--- src/rtl/hazard_ctrl_unit.sv ---
// Pipeline hazard control: load-use stall, redirect flush, divider sequencing, operand forwarding.
// Optional performance counters are enabled by defining HAZARD_PERF_CNT_EN.
module hazard_ctrl_unit #(
  parameter int DATA_WIDTH  = 32,
  parameter int DIV_LATENCY = 33
) (
  input  logic                  clk,
  input  logic                  rst,
  input  logic [4:0]            D_ra,
  input  logic [4:0]            D_rb,
  input  logic [4:0]            E_ra,
  input  logic [4:0]            E_rb,
  input  logic [4:0]            E_rd,
  input  logic                  E_RegWrite,
  input  logic [1:0]            E_result_src,
  input  logic                  E_is_div,
  input  logic                  E_redirect,
  input  logic                  div_done,
  input  logic [4:0]            M_rd,
  input  logic                  M_RegWrite,
  input  logic [4:0]            W_rd,
  input  logic                  W_RegWrite,
  output logic                  F_en,
  output logic                  F_D_en,
  output logic                  F_D_flush,
  output logic                  D_E_en,
  output logic                  CTRL_Flush,
  output logic                  E_M_bubble,
  output logic                  div_start,
  output logic [1:0]            forwardA_E,
  output logic [1:0]            forwardB_E,
  output logic [DATA_WIDTH-1:0] stall_cycles,
  output logic [DATA_WIDTH-1:0] flush_events
);

  localparam int CW = $clog2(DIV_LATENCY);

  typedef enum logic [1:0] {IDLE, BUSY, DONE} div_state_e;

  div_state_e    state_q, state_d;
  logic [CW-1:0] cnt_q, cnt_d;
  logic          div_launch;
  logic          div_stall, redirect, load_use;

  always_comb begin
    state_d    = state_q;
    cnt_d      = cnt_q;
    div_launch = 1'b0;
    case (state_q)
      IDLE: begin
        if (E_is_div) begin
          div_launch = 1'b1;
          cnt_d      = CW'(DIV_LATENCY - 1);
          state_d    = BUSY;
        end
      end
      BUSY: begin
        if (cnt_q != '0) cnt_d = cnt_q - 1'b1;
        // Completion and timeout landing together still make one transition.
        if (div_done || cnt_q == '0) state_d = DONE;
      end
      DONE:    state_d = IDLE;
      default: state_d = IDLE;
    endcase
  end

  always_ff @(posedge clk) begin
    if (rst) begin
      state_q <= IDLE;
      cnt_q   <= '0;
    end else begin
      state_q <= state_d;
      cnt_q   <= cnt_d;
    end
  end

  assign div_stall = !rst && ((state_q == IDLE && E_is_div) || state_q == BUSY);
  assign redirect  = !rst && !div_stall && E_redirect;
  assign load_use  = !rst && !div_stall && !E_redirect && E_RegWrite &&
                     (E_result_src == 2'b01) && (E_rd != 5'd0) &&
                     (E_rd == D_ra || E_rd == D_rb);

  assign F_en       = !(div_stall || load_use);
  assign F_D_en     = !(div_stall || load_use);
  assign D_E_en     = !div_stall;
  assign F_D_flush  = redirect;
  assign CTRL_Flush = redirect || load_use;
  assign E_M_bubble = div_stall;
  assign div_start  = !rst && div_launch;

  function automatic logic [1:0] fwd_sel(input logic [4:0] src);
    if (M_RegWrite && M_rd != 5'd0 && M_rd == src)      return 2'b10;
    else if (W_RegWrite && W_rd != 5'd0 && W_rd == src) return 2'b01;
    else                                               return 2'b00;
  endfunction

  assign forwardA_E = fwd_sel(E_ra);
  assign forwardB_E = fwd_sel(E_rb);

`ifdef HAZARD_PERF_CNT_EN
  logic [DATA_WIDTH-1:0] stall_q, flush_q;

  always_ff @(posedge clk) begin
    if (rst) begin
      stall_q <= '0;
      flush_q <= '0;
    end else begin
      if (!F_en && stall_q != '1)   stall_q <= stall_q + 1'b1;
      if (redirect && flush_q != '1) flush_q <= flush_q + 1'b1;
    end
  end

  assign stall_cycles = stall_q;
  assign flush_events = flush_q;
`else
  assign stall_cycles = '0;
  assign flush_events = '0;
`endif

endmodule

--- config.mk ---
export PLATFORM = asap7
export DESIGN_NAME = hazard_ctrl_unit
export DESIGN_NICKNAME = d
export VERILOG_FILES = /design/src/rtl/hazard_ctrl_unit.sv
export SDC_FILE = /design/constraint.sdc
export NUM_CORES = 1
export LEC_CHECK = 0
export ABC_AREA = 0
export BUFFER_PORTS_ARGS = -buffer_cell BUFx2_ASAP7_75t_R
export CORE_MARGIN = 0.75
export CORE_UTILIZATION = 41
export CORNER = TC
export DETAILED_ROUTE_END_ITERATION = 12
export PLACE_DENSITY = 0.81
export SLEW_MARGIN = 10
export SYNTH_ARGS = -nofsm -noshare
export SYNTH_HDL_FRONTEND = slang
export SYNTH_SLANG_ARGS = --single-unit
--- constraint.sdc ---
# times in ps, capacitances in fF
create_clock -name clk -period 310 [get_ports clk]
set_input_delay 77.5 -clock clk [delete_from_list [all_inputs] [get_ports clk]]
set_output_delay 77.5 -clock clk [all_outputs]
set_load 2 [all_outputs]
Word-level counts from Yosys, hierarchy flattened
Index checks and enable logic that the tools add are counted.
{"block": "totals", "register_bits": 8, "input_bits": 45, "out_inout_bits": 75, "elab_cells": 60}
{"block": "classes", "addsub": 1, "eq_ne": 11, "n_mux": 12, "n_reduce_logical": 34}
{"op": "$eq 5x5->1", "n": 6}
{"op": "$logic_and 1x1->1", "n": 16}
{"op": "$reduce_bool 5->1", "n": 3}
{"op": "$mux 6", "n": 2}
{"op": "$pmux 6 s2", "n": 1}
{"op": "$mux 2", "n": 4}
{"op": "$logic_not 6->1", "n": 1}
{"op": "$ne 2x2->1 const B", "n": 3}
{"op": "$reduce_bool 6->1", "n": 1}
{"op": "$sub 6x1->6 const B", "n": 1}
{"op": "$logic_or 1x1->1", "n": 5}
{"op": "$eq 2x1->1 const B", "n": 2}
{"op": "$logic_not 1->1", "n": 4}
{"op": "$mux 1", "n": 4}
{"op": "$pmux 2 s2", "n": 1}
{"op": "$reduce_and 3->1", "n": 1}
{"op": "$logic_not 2->1", "n": 1}
{"op": "$reduce_and 2->1", "n": 1}
{"op": "$reduce_bool 2->1", "n": 1}

Logic depth before layout (Yosys ltp)
Gate-level depths: netlist of run 1.
{"block": "depth", "depth_word": 13, "mapped_depth": 5, "mapped_depth_nobuf": 4}

Least setup slack after synthesis of run 1
OpenSTA, ideal clock, no wires.
{"block": "synth_timing", "path_kind": "input to output", "start": "in E_is_div", "end": "out F_en", "arrival_ps": 236.5, "t_required_ps": 232.5, "setup_slack_ps": -4.0, "path_stages": 5, "cell_sequence": "AND3x1 -> AO21x1 -> OR4x1 -> OA21x2 -> BUFx2"}
{"block": "synth_via", "elab_chain_len": 12}
{"element": "from (decl)", "line_no": "16", "text": "input logic E_is_div,"}
{"element": "$logic_and 1x1->1 *", "line_no": "77", "text": "assign div_stall = !rst && ((state_q == IDLE && E_is_div) || state_q == BUSY);"}
{"element": "$logic_or 1x1->1 *", "line_no": "77"}
{"element": "$logic_and 1x1->1 *", "line_no": "77"}
{"element": "$logic_not 1->1", "line_no": "79", "text": "assign load_use = !rst && !div_stall && !E_redirect && E_RegWrite &&"}
{"element": "$logic_and 1x1->1 (4 in a row)", "line_no": "79"}
{"element": "$logic_and 1x1->1 (2 in a row)", "line_no": "80", "text": "(E_result_src == 2'b01) && (E_rd != 5'd0) &&"}
{"element": "$logic_or 1x1->1 *"}
{"element": "$logic_not 1->1 *"}
{"element": "to (decl)", "line_no": "23", "text": "output logic F_en,"}
Mark *: on every way between the ends. The rest lies on a longest branch, timed or not.

Worst setup path in the final report of run 1
{"block": "layout_timing", "start": "reg state_q[1]", "end": "out F_en"}
{"block": "layout_via", "elab_chain_len": 13}
{"element": "from (decl)", "line_no": "40", "text": "div_state_e state_q, state_d;"}
{"element": "from (signal assigned)", "line_no": "72", "text": "state_q <= state_d;"}
{"element": "$logic_not 2->1", "line_no": "77"}
{"element": "$logic_and 1x1->1", "line_no": "77"}
{"element": "$logic_or 1x1->1 *", "line_no": "77"}
{"element": "$logic_and 1x1->1 *", "line_no": "77"}
{"element": "$logic_not 1->1", "line_no": "79"}
{"element": "$logic_and 1x1->1 (4 in a row)", "line_no": "79"}
{"element": "$logic_and 1x1->1 (2 in a row)", "line_no": "80"}
{"element": "$logic_or 1x1->1 *", "line_no": "83", "text": "assign F_en = !(div_stall || load_use);"}
{"element": "$logic_not 1->1 *", "line_no": "83"}
Marked as above.

==> flow_metrics.env, run 1 <==
export IMPL_synthFlopType="DFFHQNx1"
export IMPL_synth_seq_cells=8
export IMPL_finalSetupTns_ps=-42.0
export IMPL_ys_warn_count=1
export IMPL_wl_per_cell_um=1.28
export IMPL_overflow=0
export IMPL_synth_commonest_cells="BUFx2 (66), XNOR2x2 (20), INVx1 (14)"
export IMPL_finClkSkew_ps=2.67
export IMPL_die_w_um=8.19
export IMPL_antennaDiodeCount=0
export IMPL_viasPerCell=5.08
export IMPL_drt_first_pass_iters=2
export IMPL_fin_nets=286
export IMPL_max_vdd_ir_drop_mv=1.23
export IMPL_grt_usage=0.0682
export IMPL_vias=1457
export IMPL_dp_hpwl_um=344
export IMPL_r2r_setup_slack_ps=58
export IMPL_ioPinCount=120
export IMPL_synth_top_cell_area_share=0.262
export IMPL_yosys_cell_count_top_type="BUFx2"
export IMPL_endpoint_kind="output port"
export IMPL_drive_gt1_frac=0.485
export IMPL_fmax_mhz=3100
export IMPL_die_area_sq_um=67.0
export IMPL_grt_first_pass_wirelength_um=596
export IMPL_grt_max_degree=10
export IMPL_outcome="finished with violations"
export IMPL_critPathCapture="F_en"
export IMPL_clockBufferDepth=2
export IMPL_setup_violations=4
export IMPL_worst_slack_ps=-12.8
export IMPL_hold_violations=0
export IMPL_timing_rr_start="cnt_q[1]$_SDFFE_PP0P_"
export IMPL_period_needed_ps=323
export IMPL_drcViolationCount=0
export IMPL_area_delta_synth_final_pct=26.2
export IMPL_crit_fanout=4
export IMPL_p_leak_uw=0.0175
export IMPL_routed_wl_um=368
export IMPL_maxSlewViolCount=0
export IMPL_synth_compound_area_frac=0.123
export IMPL_critPathLaunchType="flip-flop"
export IMPL_cts_tree="done"
export IMPL_ys_types=23
export IMPL_m2_length_um=111
export IMPL_fin_crit_sh=1.04
export IMPL_async_flop_share=0
export IMPL_antenna_left=0
export IMPL_numCtsBuffers=3
export IMPL_stdcell_count=287
export IMPL_die_h_um=8.19
export IMPL_synth_comb_area_leader="buffers and inverters"
export IMPL_worst_r2r_endpoint="cnt_q[5]$_SDFFE_PP0P_"
export IMPL_worstSetupStartpoint="state_q[1]$_SDFFE_PP0P_"
export IMPL_num_rows=24
export IMPL_synth_area_per_cell_sq_um=0.107
export IMPL_synthTopCellsByArea="BUFx2 (26%), XNOR2x2 (17%), DFFHQNx1 (13%)"
export IMPL_m3_length_um=156
export IMPL_cts_sinks=8
export IMPL_violations="negative setup slack"
export IMPL_dp_cells=282
export IMPL_clk_pin_slew_ps=17
export IMPL_worstPathArrival_ps=245
export IMPL_rsz0062_at_grt="yes"
export IMPL_r2r_cells=4
export IMPL_path_class="flip-flop to output port"
export IMPL_grt_pass1_vias=1520
export IMPL_ctsRootBufferMaster="BUFx2"
export IMPL_synth_area_sq_um=18.3
export IMPL_yosys_area_share_xor_xnor=0.262
export IMPL_cellPowerDensity_nw_per_um2=5780
export IMPL_synth_simple_area_share=0.189
export IMPL_hold_class="primary input to flip-flop"
export IMPL_synth_cells=172
export IMPL_max_slew_worst_pin_slew_ps=107
export IMPL_holdPathStages=3
export IMPL_maxCapViolCount=0
export IMPL_start_util=0.426
export IMPL_wl_m4_um=45
export IMPL_h_tree_depth=1
export IMPL_synthAdderAreaFrac=0
export IMPL_cp_required_ps=233
export IMPL_drtIter0Drc=4
export IMPL_ys_seq_area_frac=0.127
export IMPL_clock_latency_ps=38
export IMPL_core_sq_um=43.0
export IMPL_port_buffers=55
export IMPL_preCtsSetupSlack_ps=-8.23
export IMPL_synth_largest_area_cell="BUFx2"
export IMPL_maxSlewHeadroom=0.666
export IMPL_finalWeightedCongestion=0.545
## placed cells by master, fill, tap and decap left out
master     n
OR3x1      4
AOI211x1   4
AND5x1     2
OAI21x1    1
TIELOx1   64
OR4x1      4
OA211x2    1
AOI21x1    4
OA21x2     5
AND5x2     1
OR5x1      3
DFFHQNx1   8
AND4x1     4
AND3x2     1
NAND2x1    7
INVx1     14
BUFx3     22
AO21x1     3
XOR2x2    10
BUFx2     48
AND4x2     1
XNOR2x2   20
OR2x2      1
AO21x2     1
AND3x1     1
AND2x2     5
## power by group
group	leakage (uW)	total (uW)	switching (uW)	internal, uW
sequential	0.00178	37.3	2.41	34.9
clock	0.000205	20.2	10.4	9.90
combinational	0.0155	76.3	36.0	40.2
total	0.0175	134	48.8	85.0
## layer usage
layer / part of all wire / vias up / GRT usage
M1: - / 571 / -
M2: 0.30 / 671 / 0.110
M3: 0.42 / 142 / 0.130
M4: 0.12 / 73 / 0.0437
M5: 0.15 / 0 / 0.0551
M6: 0 / 0 / 0
M7: 0 / - / 0
## stage by stage
step	utilization	area (sq um)	power, uW	hold slack [ps]
2_1_floorplan	-	21.1	104	66.5
3_3_place_gp	0.525	22.6	112	69.0
3_5_place_dp	0.525	22.6	113	69.3
4_1_cts	0.533	22.9	133	66.6
5_1_grt	0.538	23.1	139	68.2
6_report	0.538	23.1	134	66.0
## timing repair
item	in CTS	in global routing
setup buffers	1	1
gates resized for setup	3	7
pin swaps	2	5
setup endpoints to repair	5	9
hold buffers	0	0
## worst max-delay path, stage by stage, from the launching register on
cell and delay [ps]:
DFFHQNx1 62, AND3x2 27, AO21x2 27, OR4x1 41
OA21x2 28, BUFx2 22
## worst min path at each step
stage	start	to
floorplan	cnt_q[4]$_SDFFE_PP0P_	cnt_q[4]$_SDFFE_PP0P_
global placement	cnt_q[4]$_SDFFE_PP0P_	cnt_q[4]$_SDFFE_PP0P_
detailed placement	cnt_q[4]$_SDFFE_PP0P_	cnt_q[4]$_SDFFE_PP0P_
CTS	div_done	state_q[1]$_SDFFE_PP0P_
global route	div_done	state_q[1]$_SDFFE_PP0P_
finish	div_done	state_q[1]$_SDFFE_PP0P_
## layout make-up
class	instances	area, sq um
flip-flops and latches	8	2.33
fillers	273	19.9
inverters	14	0.612
multi-input cells	83	10.6
repair buffers	67	5.21
clock buffers	3	0.219
tie cells	64	2.80
well taps	48	1.40
## cell families after synthesis
kind of cell              Yosys count
buffers and inverters              80
and+or+nand+nor                    34
xor gates and xnor gates           30
AOI/OAI and AO/OA                  19
DFF                                 8
other                               1
## sequential cells by signal, indices dropped and copies added (netlist names)
register / count
state_q: 2
cnt_q: 6
Note: power is estimated with default switching activity, not from simulation.
==> run 2: changes to the inputs <==
clock period = 360 ps   (was 310 ps; I/O delays follow)
==> flow_metrics.env, run 2 (synthesis results as in run 1) <==
export IMPL_outcome="finished, final reports clean"
export IMPL_multi_input_area_sq_um=10.5
export IMPL_ioPinCount=120
export IMPL_hold_class="flip-flop to flip-flop"
export IMPL_port_buffers=55
export IMPL_drt_first_pass_iters=2
export IMPL_worstSetupStartpoint="state_q[0]$_SDFFE_PP0P_"
export IMPL_cts_tree="done"
export IMPL_final_common_cell="TIELOx1"
export IMPL_clockBufferDepth=2
export IMPL_drive_gt1_frac=0.454
export IMPL_grt_first_pass_wirelength_um=596
export IMPL_core_sq_um=43.0
export IMPL_period_needed_ps=343
export IMPL_die_h_um=8.19
export IMPL_cts_setup_buffers=0
export IMPL_dp_hpwl_um=336
export IMPL_cts_sinks=8
export IMPL_ctsRootBufferMaster="BUFx2"
export IMPL_clock_latency_ps=39
export IMPL_p_leak_uw=0.0155
export IMPL_hold_violations=0
export IMPL_m3_length_um=143
export IMPL_largest_register="cnt_q"
export IMPL_fin_nets=276
export IMPL_die_area_sq_um=67.0
export IMPL_start_util=0.426
export IMPL_cellPowerDensity_nw_per_um2=5070
export IMPL_finalWeightedCongestion=0.541
export IMPL_crit_family="flip-flops"
export IMPL_die_w_um=8.19
export IMPL_grt_pass1_vias=1551
export IMPL_worstPathArrival_ps=253
export IMPL_path_class="flip-flop to output port"
export IMPL_fin_hold_ws_ps=70.1
export IMPL_cts_resized=0
export IMPL_vias=1344
export IMPL_antenna_left=0
export IMPL_finalSetupTns_ps=0
export IMPL_slowest_stage="DFFHQNx1"
export IMPL_critPathLaunchType="flip-flop"
export IMPL_top_regs="cnt_q: 6 flops, state_q: 2 flops"
export IMPL_m2_length_um=114
export IMPL_layout_common_cells="TIELOx1 (64), BUFx2 (58), XNOR2x2 (20)"
export IMPL_crit_fanout=5
export IMPL_overflow=0
export IMPL_fillers=275
export IMPL_antennaDiodeCount=0
export IMPL_crit_buf_inv=1
export IMPL_seqCellArea_sq_um=2.33
export IMPL_max_vdd_ir_drop_mv=0.801
export IMPL_largest_register_ffs=6
export IMPL_wl_m4_um=50
export IMPL_maxSlewViolCount=0
export IMPL_maxCapViolCount=0
export IMPL_grt_usage=0.0679
export IMPL_top_layer_used="M5"
export IMPL_routed_wl_um=363
export IMPL_num_rows=24
export IMPL_cp_required_ps=270
export IMPL_wl_per_cell_um=1.31
export IMPL_viasPerCell=4.85
export IMPL_area_delta_synth_final_pct=20.4
export IMPL_grt_max_degree=11
export IMPL_fmax_mhz=2920
export IMPL_path_cells="AND3x1 -> AO21x1 -> OR4x1 -> OA21x2 -> BUFx2"
export IMPL_finClkSkew_ps=2.72
export IMPL_h_tree_depth=1
export IMPL_fin_crit_sh=0.953
export IMPL_cts_hold_buffers=0
export IMPL_total_power_uw=112
export IMPL_rsz0062_at_grt="no"
export IMPL_drcViolationCount=0
export IMPL_clk_pin_slew_ps=18
export IMPL_timing_rr_start="cnt_q[0]$_SDFFE_PP0P_"
export IMPL_numCtsBuffers=3
export IMPL_max_slew_worst_pin_slew_ps=130
export IMPL_maxSlewHeadroom=0.595
export IMPL_drtIter0Drc=2
export IMPL_max_stage_delay_ps=69
export IMPL_worstHoldStart="cnt_q[4]$_SDFFE_PP0P_"
export IMPL_endpoint_kind="output port"
export IMPL_setup_violations=0
run 2: changes by cell type in the layout (fill, tap and decap cells not counted):
cell    before  now
BUFx2       48   58
AO21x2       1    0
AO21x1       3    4
AND3x1       1    2
AND3x2       1    0
BUFx3       22    2
run 2: worst register-to-register path, stage delays in order, from the launching register on:
cell and delay (ps):
DFFHQNx1 75, AND5x2 50, AOI211x1 67, NAND2x1 41
OA211x2 34
run 2: final timing paths:
path	cells after the start	endpoint	slack, ps
setup reg to reg	4	cnt_q[5]$_SDFFE_PP0P_	84
hold / removal	2	cnt_q[4]$_SDFFE_PP0P_	70
setup / recovery	5	F_D_en	17
hold reg to reg	2	cnt_q[4]$_SDFFE_PP0P_	70
run 2: metal layers:
metal	global-route usage	up-vias
M4	0.0455	69
M5	0.0576	0
M1	-	551
M6	0	0
M2	0.113	591
M3	0.122	133
M7	0	-
run 2: through the flow:
stage | std cells | worst slack [ps] | utilization | instance area (sq um)
detailed placement | 274 | 17.2 | 0.508 | 21.9
floorplan | 235 | 21.0 | - | 21.1
finish | 277 | 17.0 | 0.513 | 22.1
CTS | 277 | 16.9 | 0.513 | 22.1
global route | 277 | 8.30 | 0.513 | 22.1
global placement | 274 | 18.4 | 0.508 | 21.9
run 2: power breakdown:
group / total [uW] / internal, uW / switching (uW) / leakage, uW
registers: 32.7 / 30.0 / 2.69 / 0.00178
logic: 61.2 / 31.5 / 29.7 / 0.0135
clock network: 18.1 / 8.55 / 9.55 / 0.000205
total: 112 / 70.0 / 41.9 / 0.0155
run 2: layout make-up:
type / count / share of cell area
tie: 64 / 0.127
timing repair buffer: 57 / 0.189
multi-input combinational: 83 / 0.477
tap: 48 / 0.0634
clock buffer: 3 / 0.00990
inverter: 14 / 0.0277
sequential: 8 / 0.106
==> run 3: changes to the inputs <==
HOLD_SLACK_MARGIN = 15.0   (was default)
clock period = 350 ps   (was 360 ps; I/O delays follow)
==> flow_metrics.env, run 3 (synthesis results as in run 1) <==
export IMPL_outcome="finished, final reports clean"
export IMPL_finClkSkew_ps=2.28
export IMPL_finalWeightedCongestion=0.542
export IMPL_max_vdd_ir_drop_mv=1.12
export IMPL_hold_class="flip-flop to flip-flop"
export IMPL_clock_latency_ps=38
export IMPL_endpoint_kind="output port"
export IMPL_vias=1393
export IMPL_grt_first_pass_wirelength_um=592
export IMPL_grt_usage=0.0669
export IMPL_maxSlewHeadroom=0.747
export IMPL_core_sq_um=43.0
export IMPL_pwr_share_seq=0.291
export IMPL_maxSlewViolCount=0
export IMPL_period_needed_ps=342
export IMPL_dp_hpwl_um=334
export IMPL_path_class="flip-flop to output port"
export IMPL_rsz0062_at_grt="no"
export IMPL_wl_m4_um=55
export IMPL_fin_crit_sh=0.976
export IMPL_die_area_sq_um=67.0
export IMPL_cts_tree="done"
export IMPL_cts_setup_buffers=0
export IMPL_routed_wl_um=363
export IMPL_wl_per_cell_um=1.31
export IMPL_h_tree_depth=1
export IMPL_ioPinCount=120
export IMPL_ctsRootBufferMaster="BUFx2"
export IMPL_die_w_um=8.19
export IMPL_maxCapViolCount=0
export IMPL_largest_register_ffs=6
export IMPL_port_buffers=55
export IMPL_numCtsBuffers=3
export IMPL_hold_violations=0
export IMPL_cts_sinks=8
export IMPL_p_int_uw=72.3
export IMPL_layout_common_cells="TIELOx1 (64), BUFx2 (58), XNOR2x2 (20)"
export IMPL_crit_fanout=5
export IMPL_top_regs="cnt_q: 6 flops, state_q: 2 flops"
export IMPL_start_util=0.426
export IMPL_setup_violations=0
export IMPL_die_h_um=8.19
export IMPL_fmax_mhz=2930
export IMPL_drive_gt1_frac=0.457
export IMPL_cellPowerDensity_nw_per_um2=5220
export IMPL_worstPathArrival_ps=254
export IMPL_drtIter0Drc=7
export IMPL_antennaDiodeCount=0
export IMPL_cts_resized=0
export IMPL_p_leak_uw=0.0157
export IMPL_viasPerCell=5.01
export IMPL_clk_pin_slew_ps=17
export IMPL_worst_slack_ps=8.44
export IMPL_drcViolationCount=0
export IMPL_clockBufferDepth=2
export IMPL_m2_length_um=113
export IMPL_critPathLaunchType="flip-flop"
export IMPL_cts_hold_buffers=0
export IMPL_preCtsSetupSlack_ps=12.4
export IMPL_power_switching_uw=43.3
export IMPL_combPwrFrac=0.547
export IMPL_area_delta_synth_final_pct=20.9
export IMPL_final_common_cell="TIELOx1"
export IMPL_clock_power_share=0.162
export IMPL_grt_pass1_vias=1512
export IMPL_swShare=0.375
export IMPL_overflow=0
export IMPL_fin_nets=277
export IMPL_antenna_left=0
export IMPL_grt_max_degree=9
export IMPL_finalSetupTns_ps=0
export IMPL_largest_register="cnt_q"
export IMPL_max_slew_worst_pin_slew_ps=81.1
export IMPL_num_rows=24
export IMPL_cp_required_ps=263
export IMPL_drt_first_pass_iters=2
export IMPL_m3_length_um=144
run 3: changes by cell type in the layout (fill, tap and decap cells not counted), sizes merged:
cell	change
BUF	+1
run 3: cell type report:
type / instances / area (sq um)
Inverter: 14 / 0.612
Multi-Input combinational cell: 83 / 10.5
Timing Repair Buffer: 58 / 4.27
Tie cell: 64 / 2.80
Fill cell: 241 / 20.9
Sequential cell: 8 / 2.33
Tap cell: 48 / 1.40
Clock buffer: 3 / 0.219
run 3: critical path, stage by stage (launching register included):
cell      delay [ps]
DFFHQNx1          69
AND3x1            27
AO21x1            27
OR4x1             42
OA21x2            28
BUFx2             22
run 3: through the flow:
stage,hold slack [ps],util,power (uW),std cells,area [sq um]
6_report,69.1,0.515,116,278,22.2
5_1_grt,71.3,0.515,120,278,22.2
4_1_cts,69.9,0.515,115,278,22.2
3_5_place_dp,69.7,0.510,97.4,275,22.0
3_3_place_gp,69.5,0.510,97.0,275,22.0
2_1_floorplan,66.5,-,91.6,235,21.1
run 3: per-layer routing:
metal | vias to the layer above | part of all wire | GRT usage
M6 | 0 | 0 | 0
M5 | 0 | 0.14 | 0.0505
M7 | - | 0 | 0
M4 | 69 | 0.15 | 0.0504
M2 | 631 | 0.31 | 0.110
M3 | 140 | 0.40 | 0.122
M1 | 553 | - | -
run 3: power by group through the flow:
stage / clock network (uW) / logic, uW / registers [uW]
after global routing: 20.1 / 66.6 / 33.8
after floorplan: 0 / 57.5 / 34.1
after global placement: 0 / 62.5 / 34.5
after detailed placement: 0 / 62.9 / 34.5
final: 18.7 / 63.3 / 33.7
after CTS: 18.5 / 63.0 / 33.7
run 3: path summary, 6_finish.rpt:
check | endpoint | from | slack (ps) | depth (start not counted)
setup / recovery | F_D_en | state_q[0]$_SDFFE_PP0P_ | 8 | 5
hold reg to reg | cnt_q[4]$_SDFFE_PP0P_ | cnt_q[4]$_SDFFE_PP0P_ | 69 | 2
setup reg to reg | cnt_q[1]$_SDFFE_PP0P_ | cnt_q[0]$_SDFFE_PP0P_ | 88 | 5
hold / removal | cnt_q[4]$_SDFFE_PP0P_ | cnt_q[4]$_SDFFE_PP0P_ | 69 | 2
